$ cat src/rtl/counter_step_checker_step_predictor.sv
// Combinational next-value predictor for the even/odd up/down counter.
module step_predictor #(
  parameter int WIDTH = 4,
  parameter int STEP  = 2
) (
  input  logic             load,
  input  logic             mode,
  input  logic [WIDTH-1:0] data_in,
  input  logic [WIDTH-1:0] data_out,
  output logic [WIDTH-1:0] pred,
  output logic             wrap
);

  localparam logic [WIDTH-1:0] STEP_V = WIDTH'(STEP);
  localparam logic [WIDTH-1:0] UP_LIM = WIDTH'((1 << WIDTH) - STEP);

  // Load wins over direction; arithmetic wraps naturally in WIDTH bits.
  always_comb begin
    pred = data_in;
    wrap = 1'b0;
    if (!load) begin
      if (mode) begin
        pred = data_out + STEP_V;
        wrap = (data_out >= UP_LIM);
      end else begin
        pred = data_out - STEP_V;
        wrap = (data_out < STEP_V);
      end
    end
  end

endmodule

$ cat config.mk
export PLATFORM = ihp-sg13g2
export DESIGN_NAME = step_predictor
export DESIGN_NICKNAME = d
export VERILOG_FILES = /design/src/rtl/counter_step_checker_step_predictor.sv
export SDC_FILE = /design/constraint.sdc
export NUM_CORES = 1
export LEC_CHECK = 0
export BUFFER_PORTS_ARGS = -buffer_cell sg13g2_buf_2
export CAP_MARGIN = 25
export CORE_AREA = 25 25 88 91
export DETAILED_ROUTE_END_ITERATION = 10
export DIE_AREA = 0 0 113 116
export PLACE_DENSITY = 0.3
export SLEW_MARGIN = 30
export SYNTH_ARGS = -nofsm -noshare
export SYNTH_HDL_FRONTEND = slang
export SYNTH_SLANG_ARGS = --single-unit
export TNS_END_PERCENT = 5
$ cat constraint.sdc
create_clock -name vclk -period 0.8
set_clock_uncertainty 0.15 [all_clocks]
set_input_delay 0.16 -clock vclk [all_inputs]
set_output_delay 0.16 -clock vclk [all_outputs]
set_load 0.05 [all_outputs]
# Yosys cells after proc, flatten, opt, wreduce, memory -nomap -nowiden
# Cells that the tools add are included.
# Widths: inputs -> output; s select.
[totals]
register_bits = 0
out_inout_bits = 5
elab_cells = 8
[op_classes]
n_addsub = 2
order_cmp = 2
n_mux = 4
[ops]
columns = ["op", "n"]
rows = [
  ["$mux 4", 2],
  ["$add 4x2->4 const B", 1],
  ["$ge 4x4->1 const B", 1],
  ["$lt 4x2->1 const B", 1],
  ["$sub 4x2->4 const B", 1],
  ["$mux 1", 2],
]

# Depth between registers and ports, before layout
# Gate-level depths: netlist of run 1.
[depth]
word_depth = 3
ltp_mapped = 4
depth_no_buf = 3

# Worst setup path after synthesis of run 1
# Ideal clock, no wire load.
[synth_timing]
path_kind = "input port to output port"
from = "input data_out[1]"
to = "output wrap"
t_arrival_ps = 698
t_required_ps = 490
path_slack_ps = -208
cell_stages = 2
n_path_buf = 0
cell_sequence = "or4_1 > a21oi_1"
[synth_between]
elab_chain_cells = 3
word_cells_on_any_way = 4
[synth_lines]
columns = ["item", "line", "source"]
rows = [
  ["from (decl)", "9", "input logic [WIDTH-1:0] data_out,"],
  ["$lt 4x2->1 or $ge 4x4->1 (tied branches)", "27, 24", ""],
  ["$mux 1 *", "22", "if (mode) begin"],
  ["$mux 1 *", "21", "if (!load) begin"],
  ["to (decl)", "11", "output logic wrap"],
]
# Mark *: on every way between the ends. The rest lies on a longest branch, timed or not.

# Worst setup path in the final report of run 1
[layout_timing]
from = "input mode"
to = "output pred[3]"
[layout_between]
elab_chain_cells = 2
[layout_lines]
columns = ["item", "line", "source"]
rows = [
  ["from (decl)", "7", "input logic mode,"],
  ["$mux 4", "22", ""],
  ["$mux 4", "21", ""],
  ["to (decl)", "10", "output logic [WIDTH-1:0] pred,"],
]
# Every way passes these cells.

==> results of run 1 <==
[worst paths after layout]
| check | endpoint | from | slack, ns | cells after the start |
|---|---|---|---|---|
| min | wrap | load | 0.41 | 4 |
| max | pred[3] | mode | -0.19 | 5 |
[per-layer routing]
metal   vias up  wire length [um]  GRT usage [%]
Metal1      101                 -              -
Metal2       63               512           2.22
Metal3        0               462           1.85
Metal4        0                 0              0
Metal5        -                 0              0
[metrics by stage]
stage / instances / utilization (%) / setup slack, ns
floorplan: 17 / - / -0.137
global placement: 35 / 9.28 / -0.256
detailed placement: 35 / 9.28 / -0.257
CTS: 35 / 13.1 / -0.205
global route: 35 / 15.1 / -0.210
finish: 35 / 15.1 / -0.185
[critical path, stage by stage]
cell and delay [ns]:
buf_16 0.06, and3_1 0.09, or4_1 0.18, and3_1 0.10, buf_8 0.09
[cells in the final DEF (no fill, tap or decap)]
| cell | count |
|---|---|
| nor2b_1 | 1 |
| or4_1 | 2 |
| nand2_1 | 1 |
| nand4_1 | 1 |
| buf_4 | 2 |
| a21oi_2 | 1 |
| nand2b_1 | 1 |
| mux2_1 | 2 |
| buf_16 | 4 |
| buf_8 | 5 |
| nor3_2 | 1 |
| xor2_1 | 1 |
| o21ai_1 | 2 |
| buf_1 | 1 |
| and3_1 | 2 |
| buf_2 | 7 |
| xnor2_1 | 1 |
[power by group through the flow]
stage | combinational [mW] | sequential, mW | clock [mW]
5_1_grt | 0.182 | 0 | 0
4_1_cts | 0.154 | 0 | 0
3_5_place_dp | 0.109 | 0 | 0
3_3_place_gp | 0.109 | 0 | 0
2_1_floorplan | 0.0712 | 0 | 0
[area by class of cell]
type	count	area [um2]	share of cell area, %
timing repair buffer	19	399	66.1
multi-input combinational	16	205	33.9
[synth_stat cells]
cell and instances:
nand2b_1 1, mux2_1 2, nor2b_1 1, xnor2_1 1, and3_1 2, or4_1 2, o21ai_1 2, nand2_1 1
xor2_1 1, nand4_1 1, nor3_2 1, a21oi_1 1, buf_8 1
[repair_timing]
action / CTS / global route
cloned: 0 / 0
endpoints found under the setup margin: 5 / 5
pin swaps: 5 / 4
gates resized for setup: 14 / 8
[logic make-up (layout without fill, tap and decap cells)]
family                 after synthesis  count (layout)
buffers and inverters                1              19
AO/OA/AOI/OAI                        3               3
multiplexers                         2               2
XOR/XNOR                             2               2
AND/OR/NAND/NOR                      9               9
==> metrics.md, run 1 <==
| Metric | Value |
|---|---|
| Max-fanout violation count | `0` |
| Pin count of the biggest net entering global routing | `6` |
| CP Class | `in -> out` |
| Share of cells above drive strength 1 | `a little under three fifths` |
| Yosys top cell by area | `mux2_1` |
| Top Consumer | `combinational logic` |
| P&R area growth vs syn | `171%` |
| DRT iter0 DRCs | `15` |
| Failing checks | `negative setup slack` |
| Global-route wire length before repair | `1470 um` |
| Clock buffers | `0` |
| Site Rows | `17` |
| Post-Syn Area | `between 200 and 250 um2` |
| Combinational Power Share | `about 100%` |
| Critical path fanouts, max | `5` |
| Die W | `~110 um` |
| Max-slew headroom | `between 90 and 100%` |
| FF/Latch Area | `0 um2` |
| Largest family of logic cells by synthesized area | `simple AND/OR/NAND/NOR gates` |
| Full die area | `between 10,000 and 15,000 um2` |
| Crit. End Element | `output port` |
| Share of Yosys cell area claimed by the top area cell type | `16.3%` |
| Sequential power share | `0%` |
| Syn Inst Count | `17` |
| Combinational Power | `roughly 0.17 mW` |
| Fin nets | `47` |
| Well Taps | `0` |
| Post-CTS setup buffer count | `0` |
| RSZ-0062 raised after global routing | `yes` |
| # hold bufs at CTS | `0` |
| GRT overflow | `0` |
| Sw Ratio | `about two fifths` |
| Mux cell area share after synthesis | `roughly 16%` |
| Netlist cell types | `13` |
| Fin. Hold Viols | `0` |
| Vias per cell | `between 4 and 5` |
| Hold Path Class | `in -> out` |
| Post-Layout Inst Area | `about 600 um2` |
| Initial core utilization | `under 10%` |
| # DRC | `0` |
| Final ANT Viol Nets | `0` |
| P_int | `0.106 mW` |
| CP required | `0.49 ns` |
| Synth Warn # | `0` |
| Simple-gate area share of the yosys netlist | `48.0%` |
| Total wire length | `around 980 um` |
| VDD IR max | `~450 uV` |
| # diodes | `0` |
| Final Setup Violations | `5` |
| Port Buf Inserts | `15` |
| Gr usage total | `1.01%` |
| Syn_nets | `27` |
| Ranking of synthesized cells by area | `mux2_1 (16%), or4_1 (13%), and3_1 (11%)` |
| Seq_cells | `0` |
| Antenna violations before repair | `0` |
| Die Y | `roughly 120 um` |
| Pwr dens | `roughly 290 nW/um2` |
| Core area | `4010 um2` |
| Fin crit share | `123%` |
| Fin Setup TNS | `-0.601 ns` |
| Sequential logic power | `0 mW` |
| Sequential area share after synthesis | `0%` |
| IO Count | `15` |
| XOR/XNOR Fraction of Synth Area | `a little over an eighth` |
| Final Power | `approximately 0.17 mW` |
| Max-cap violation count | `0` |
| Status | `finished, violations left` |
| Switch Pwr | `between 0.06 and 0.07 mW` |
| Final Slew Violations | `0` |
| FMAX | `1010 MHz` |
| Slew @ Worst Pin | `0.111 ns` |
| Critical Path Start Type | `input port` |
| Worst hold slack | `0.413 ns` |
| RD Place Congestion | `just under 0.5` |
| P_leak | `around 220 nW` |
| Avg Cell Area, Syn | `13.1 um2` |
| Filler cell count | `306` |
| DR pass1 iterations | `2` |
| Routed via count | `between 150 and 200` |
| Complex-gate fraction of the synthesized area | `about 12%` |
| DR WL/cell | `approximately 28 um` |
| Placed Area | `between 300 and 400 um2` |
| Worst Slack Setup Final | `-0.185 ns` |
| Shortest period the worst path allows | `around 1 ns` |
| Vias in the first global route | `210` |
| CP arrival | `between 0.6 and 0.7 ns` |
Power figures use the tool's default switching activity.
==> run 2, diff against run 1 <==
--- a/config.mk
+++ b/config.mk
@@ -5,13 +5,13 @@
 export SDC_FILE = /design/constraint.sdc
 export NUM_CORES = 1
 export LEC_CHECK = 0
+export ABC_AREA = 1
 export BUFFER_PORTS_ARGS = -buffer_cell sg13g2_buf_2
 export CAP_MARGIN = 25
 export CORE_AREA = 25 25 88 91
 export DETAILED_ROUTE_END_ITERATION = 10
 export DIE_AREA = 0 0 113 116
 export PLACE_DENSITY = 0.3
-export SLEW_MARGIN = 30
 export SYNTH_ARGS = -nofsm -noshare
 export SYNTH_HDL_FRONTEND = slang
 export SYNTH_SLANG_ARGS = --single-unit
==> metrics.md, run 2 <==
| Metric | Value |
|---|---|
| Commonest cells post-synth | `nand2_1 (5), inv_1 (3), nand3_1 (3) (was and3_1 (2), mux2_1 (2), o21ai_1 (2), or4_1 (2))` |
| GRT overflow | `0 (unchanged)` |
| Pin count of the biggest net entering global routing | `6 (unchanged)` |
| DR WL/cell | `22.0 um (was 27.9 um)` |
| Site Rows | `17 (unchanged)` |
| Full die area | `13,100 um2 (unchanged)` |
| Wire length on Metal2 | `617 um (was 512 um)` |
| Seq_cells | `0 (unchanged)` |
| Die Y | `116 um (unchanged)` |
| FMAX | `1070 MHz (was 1010 MHz)` |
| CP required | `0.49 ns (about the same)` |
| Ranking of synthesized cells by area | `nand2_1 (18%), xnor2_1 (14%), nand3_1 (13%) (was mux2_1 (16%), or4_1 (13%), and3_1 (11%))` |
| Slew @ Worst Pin | `0.104 ns (was 0.111 ns)` |
| Fin. Hold Viols | `0 (unchanged)` |
| Hold Crit Depth | `4 (unchanged)` |
| Total wire length | `925 um (was 975 um)` |
| Final Slew Violations | `0 (unchanged)` |
| Yosys top cell by area | `nand2_1 (was mux2_1)` |
| Critical Path Start Type | `input port (unchanged)` |
| Mux cell area share after synthesis | `8.93% (was 16.3%)` |
| Final Setup Violations | `5 (unchanged)` |
| CP Class | `in -> out (unchanged)` |
| Vias in the first global route | `196 (was 210)` |
| Simple-gate area share of the yosys netlist | `50.0% (was 48.0%)` |
| Antenna violations before repair | `0 (unchanged)` |
| # hold bufs at CTS | `0 (unchanged)` |
| Most frequent cells in the layout | `buf_2 (8), nand2_2 (4), buf_8 (4), buf_1 (4) (was buf_2 (7), buf_8 (5), buf_16 (4))` |
| FF/Latch Area | `0 um2 (unchanged)` |
| Vias per cell | `4.29 (was 4.69)` |
| # DRC | `0 (unchanged)` |
| Pwr dens | `283 nW/um2 (was 286 nW/um2)` |
| Shortest period the worst path allows | `0.938 ns (was 0.985 ns)` |
| Share of cells above drive strength 1 | `54.8% (was 57.1%)` |
| Largest family of logic cells by synthesized area | `simple AND/OR/NAND/NOR gates (unchanged)` |
| Final core occ | `13.5% (was 15.1%)` |
| DRT iter0 DRCs | `4 (was 15)` |
| Top Consumer | `combinational logic (unchanged)` |
| Fin nets | `54 (was 47)` |
| Critical Path Max Stage Delay | `0.09 ns (was 0.18 ns)` |
| DR pass1 iterations | `4 (was 2)` |
| Netlist cell types | `12 (was 13)` |
| Max-fanout violation count | `0 (unchanged)` |
| Combinational Power Share | `99.9% (about the same)` |
| P_leak | `220 nW (was 219 nW)` |
| Post-Syn Area | `203 um2 (was 223 um2)` |
| Count leader, synth | `nand2_1` |
| Final ANT Viol Nets | `0 (unchanged)` |
| Avg Cell Area, Syn | `9.24 um2 (was 13.1 um2)` |
| Routed length on Metal4 | `0 um (unchanged)` |
| Worst Slack Setup Final | `-0.138 ns (was -0.185 ns)` |
| Syn_nets | `32 (was 27)` |
| Placed Area | `392 um2 (was 372 um2)` |
| Gr usage total | `0.932% (was 1.01%)` |
| Combinational Power | `0.154 mW (was 0.172 mW)` |
| Post-CTS setup buffer count | `0 (unchanged)` |
| Hold endpoint | `pred[2] (was wrap)` |
| Die W | `113 um (unchanged)` |
| Commonest non-fill, non-tap cell in the layout | `buf_2 (unchanged)` |
| Sequential power share | `0% (about the same)` |
| Min-delay src | `data_in[2] (was load)` |
| Syn Inst Count | `22 (was 17)` |
| Critical path fanouts, max | `4 (was 5)` |
| P_int | `0.0822 mW (was 0.106 mW)` |
| RD Place Congestion | `0.487 (was 0.494)` |
| Routed via count | `180 (was 164)` |
| DPL Wire Length | `just under 900 um` |
| Failing checks | `negative setup slack (unchanged)` |
| Crit-path cells | `buf_16 > nor2_2 > nand2_2 > nand2_2 > nand2_2 > nand3_1 > nand2_2 > buf_8 (was buf_16 > and3_1 > or4_1 > and3_1 > buf_8)` |
| Sequential logic power | `0 mW` |
| Switch Pwr | `0.0713 mW (was 0.0668 mW)` |
| CP arrival | `0.63 ns (was 0.68 ns)` |
| Status | `finished, violations left (unchanged)` |
| Most frequent cell on the critical path | `nand2_2 (was and3_1)` |
| Port Buf Inserts | `15 (unchanged)` |
| Fin crit share | `117% (was 123%)` |
| Filler cell count | `314 (was 306)` |
| Fin Setup TNS | `-0.454 ns (was -0.601 ns)` |
| Critical path's slowest cell | `buf_8 (was or4_1)` |
| RSZ-0062 raised after global routing | `yes (unchanged)` |
| Core area | `4010 um2 (unchanged)` |
| Routed wl Metal3 | `307 um (was 462 um)` |
| XOR/XNOR Fraction of Synth Area | `14.3% (was 13.0%)` |
| Complex-gate fraction of the synthesized area | `18.7% (was 12.2%)` |
| Well Taps | `0 (unchanged)` |
| Global-route wire length before repair | `1350 um (was 1470 um)` |
| Crit. End Element | `output port (unchanged)` |
| P&R area growth vs syn | `167% (was 171%)` |
| # diodes | `0 (unchanged)` |
| Synth Warn # | `0 (unchanged)` |
| Max-slew headroom | `95.9% (was 95.6%)` |
| Sequential area share after synthesis | `0% (unchanged)` |
| Max-cap violation count | `0 (unchanged)` |
| VDD IR max | `619 uV (was 451 uV)` |
| Sw Ratio | `46.4% (was 38.7%)` |
| Initial core utilization | `5.07% (was 5.57%)` |
| Share of Yosys cell area claimed by the top area cell type | `17.9% (was 16.3%)` |
| Hold Path Class | `in -> out (unchanged)` |
| Worst hold slack | `0.393 ns (was 0.413 ns)` |
| Post-Layout Inst Area | `543 um2 (was 604 um2)` |
| Final Power | `0.154 mW (was 0.173 mW)` |
| Clock buffers | `0 (unchanged)` |
| IO Count | `15 (unchanged)` |
[run 2: cell count changes after synthesis, moves of 2 or more]
| cell | previous run | this run |
|---|---|---|
| and3_1 | 2 | 0 |
| inv_1 | 0 | 3 |
| nand2_1 | 1 | 5 |
| nand3_1 | 0 | 3 |
| or4_1 | 2 | 0 |
[run 2: cell families after synthesis]
kind of cell           count (synthesis)
AO/OA/AOI/OAI                          4
multiplexers                           1
XOR/XNOR                               2
AND/OR/NAND/NOR                       12
buffers and inverters                  3
[run 2: timing repair]
| action | CTS | global route |
|---|---|---|
| cloned | 0 | 0 |
| setup endpoints to repair | 5 | 5 |
| pin swaps | 5 | 1 |
| resized for setup | 14 | 3 |
[run 2: worst max-delay path by stage]
stage                      from      end
floorplan           data_out[1]  pred[1]
global placement    data_out[1]  pred[3]
detailed placement  data_out[1]  pred[3]
CTS                 data_out[2]  pred[3]
global route               mode  pred[3]
finish              data_out[2]  pred[3]
[run 2: per-layer routing]
| layer | up-vias | track usage, % | share of wire [%] |
|---|---|---|---|
| Metal5 | - | 0 | 0 |
| Metal4 | 0 | 0 | 0 |
| Metal3 | 0 | 1.20 | 33 |
| Metal2 | 67 | 2.67 | 67 |
| Metal1 | 113 | - | - |
[run 2: power by group through the flow]
stage	clock, mW	combinational (mW)	sequential, mW
after global routing	0	0.164	0
after CTS	0	0.150	0
after detailed placement	0	0.112	0
after global placement	0	0.111	0
after floorplan	0	0.0640	0
[run 2: worst max-delay path, delay by kind of cell]
kind,cells,cell delay [ns]
buffers and inverters,2,0.15
AND/OR/NAND/NOR,6,0.32
[run 2: layout make-up]
cell class | count | area, um2 | area share (%)
timing repair buffer | 20 | 316 | 58.2
multi-input combinational | 19 | 210 | 38.8
inverter | 3 | 16.3 | 3.01
[run 2: metrics by stage]
step,std cells,setup slack [ns]
after floorplan,22,-0.0686
after global placement,42,-0.222
after detailed placement,42,-0.223
after CTS,42,-0.151
after global routing,42,-0.188
final,42,-0.138
==> run 3, diff against run 2 <==
--- a/config.mk
+++ b/config.mk
@@ -8,9 +8,9 @@
 export ABC_AREA = 1
 export BUFFER_PORTS_ARGS = -buffer_cell sg13g2_buf_2
 export CAP_MARGIN = 25
-export CORE_AREA = 25 25 88 91
+export CORE_AREA = 18 18 81 84
 export DETAILED_ROUTE_END_ITERATION = 10
-export DIE_AREA = 0 0 113 116
+export DIE_AREA = 0 0 99 102
 export PLACE_DENSITY = 0.3
 export SYNTH_ARGS = -nofsm -noshare
 export SYNTH_HDL_FRONTEND = slang
==> metrics.md, run 3 (synthesis results as in run 2) <==
| Metric | Value |
|---|---|
| Status | `finished, violations left (unchanged)` |
| Failing checks | `negative setup slack (unchanged)` |
| Post-CTS setup buffer count | `0 (unchanged)` |
| # hold bufs at CTS | `0 (unchanged)` |
| Fin crit share | `118% (was 117%)` |
| Final Slew Violations | `0 (unchanged)` |
| Share of cells above drive strength 1 | `48.8% (was 54.8%)` |
| Pin count of the biggest net entering global routing | `6 (unchanged)` |
| CP arrival | `0.63 ns (about the same)` |
| # DRC | `0 (unchanged)` |
| Die W | `99 um (was 113 um)` |
| Core area | `4010 um2 (unchanged)` |
| Final ANT Viol Nets | `0 (unchanged)` |
| DPL Wire Length | `775 um (was 868 um)` |
| Clock buffers | `0 (unchanged)` |
| Final Setup Violations | `5 (unchanged)` |
| P&R area growth vs syn | `167% (unchanged)` |
| DR pass1 iterations | `4 (unchanged)` |
| Max-fanout violation count | `0 (unchanged)` |
| Max-cap violation count | `0 (unchanged)` |
| Most frequent cells in the layout | `buf_2 (8), buf_1 (5), nand2_1 (4), buf_8 (4) (was buf_2 (8), nand2_2 (4), buf_8 (4), buf_1 (4))` |
| Crit-path cells | `buf_16 > nor2_2 > nand2_2 > nand2_1 > nand2_1 > nand3_1 > nand2_2 > buf_8 (was buf_16 > nor2_2 > nand2_2 > nand2_2 > nand2_2 > nand3_1 > nand2_2 > buf_8)` |
| RD Place Congestion | `0.436 (was 0.487)` |
| Fin. Hold Viols | `0 (unchanged)` |
| Critical Path Max Stage Delay | `0.09 ns (about the same)` |
| Shortest period the worst path allows | `0.942 ns (was 0.938 ns)` |
| DR WL/cell | `20.3 um (was 22.0 um)` |
| Slew @ Worst Pin | `0.106 ns (was 0.104 ns)` |
| Non-Filler Instances | `43 (was 42)` |
| DRT iter0 DRCs | `18 (was 4)` |
| Final Power | `0.153 mW (was 0.154 mW)` |
| Routed via count | `206 (was 180)` |
| Filler cell count | `308 (was 314)` |
| Area of the multi-input gates | `203 um2 (was 210 um2)` |
| Placed Area | `401 um2 (was 392 um2)` |
| Combinational Power Share | `99.9% (about the same)` |
| Initial core utilization | `5.07% (unchanged)` |
| Crit. End Element | `output port (unchanged)` |
| Worst slack at placement | `-0.226 ns (was -0.223 ns)` |
| FF/Latch Area | `0 um2 (unchanged)` |
| Sw Ratio | `46.0% (was 46.4%)` |
| FMAX | `1060 MHz (was 1070 MHz)` |
| Hold Path Class | `in -> out (unchanged)` |
| Vias in the first global route | `208 (was 196)` |
| Switch Pwr | `0.0705 mW (was 0.0713 mW)` |
| IO Count | `15 (unchanged)` |
| VDD IR max | `642 uV (was 619 uV)` |
| CP Class | `in -> out (unchanged)` |
| Critical path's slowest cell | `buf_8 (unchanged)` |
| Critical path fanouts, max | `5 (was 4)` |
| Gr usage total | `1.13% (was 0.932%)` |
| # diodes | `0 (unchanged)` |
| Vias per cell | `4.79 (was 4.29)` |
| P_int | `0.0824 mW (was 0.0822 mW)` |
| Port Buf Inserts | `15 (unchanged)` |
| Worst hold slack | `0.391 ns (was 0.393 ns)` |
| Total wire length | `872 um (was 925 um)` |
| CP required | `0.49 ns (about the same)` |
| Sequential power share | `0% (about the same)` |
| Global-route wire length before repair | `1320 um (was 1350 um)` |
| Sequential logic power | `0 mW` |
| Antenna violations before repair | `0 (unchanged)` |
| GRT overflow | `0 (unchanged)` |
| Worst Slack Setup Final | `-0.142 ns (was -0.138 ns)` |
| Site Rows | `17 (unchanged)` |
| Die Y | `102 um (was 116 um)` |
| Fin nets | `55 (was 54)` |
| RSZ-0062 raised after global routing | `yes (unchanged)` |
| Post-Layout Inst Area | `543 um2 (unchanged)` |
| Critical Path Start Type | `input port (unchanged)` |
| Commonest non-fill, non-tap cell in the layout | `buf_2 (unchanged)` |
| Fin Setup TNS | `-0.422 ns (was -0.454 ns)` |
| Max-slew headroom | `95.8% (was 95.9%)` |
| Full die area | `10,100 um2 (was 13,100 um2)` |
| P_leak | `220 nW (about the same)` |
| Top Consumer | `combinational logic (unchanged)` |
| Final core occ | `13.5% (unchanged)` |
| Placed Instances | `43 (was 42)` |
| Combinational Power | `0.153 mW (was 0.154 mW)` |
| Seq_cells | `0 (unchanged)` |
| Pwr dens | `282 nW/um2 (was 283 nW/um2)` |
| Well Taps | `0 (unchanged)` |
-- run 3: final timing paths --
check	startpoint	end	slack [ns]	depth (start not counted)
max	data_out[1]	pred[3]	-0.14	8
min	data_in[2]	pred[2]	0.39	4
-- run 3: final cells by class --
cell class	instances	share of cell area, %
Timing Repair Buffer	21	59.5
Inverter	3	3.01
Multi-Input combinational cell	19	37.5
-- run 3: power groups by stage --
stage | clock, mW | sequential, mW | combinational [mW]
2_1_floorplan | 0 | 0 | 0.0640
3_3_place_gp | 0 | 0 | 0.112
3_5_place_dp | 0 | 0 | 0.113
4_1_cts | 0 | 0 | 0.150
5_1_grt | 0 | 0 | 0.163
-- run 3: routing by layer --
layer | vias up | wire length, um | GRT usage, %
Metal2 | 89 | 534 | 3.15
Metal3 | 2 | 327 | 1.52
Metal1 | 115 | - | -
Metal4 | 0 | 9 | 0
Metal5 | - | 0 | 0
-- run 3: critical path: cells and delay by family --
kind / cells / cell delay, ns
and+or+nand+nor: 6 / 0.32
buffers and inverters: 2 / 0.15
-- run 3: repair_timing --
| item | 4_1_cts | 5_1_grt |
|---|---|---|
| endpoints found under the hold margin | 0 | 0 |
| pin swaps | 4 | 4 |
| gates resized for setup | 13 | 1 |
| setup endpoints to repair | 5 | 5 |
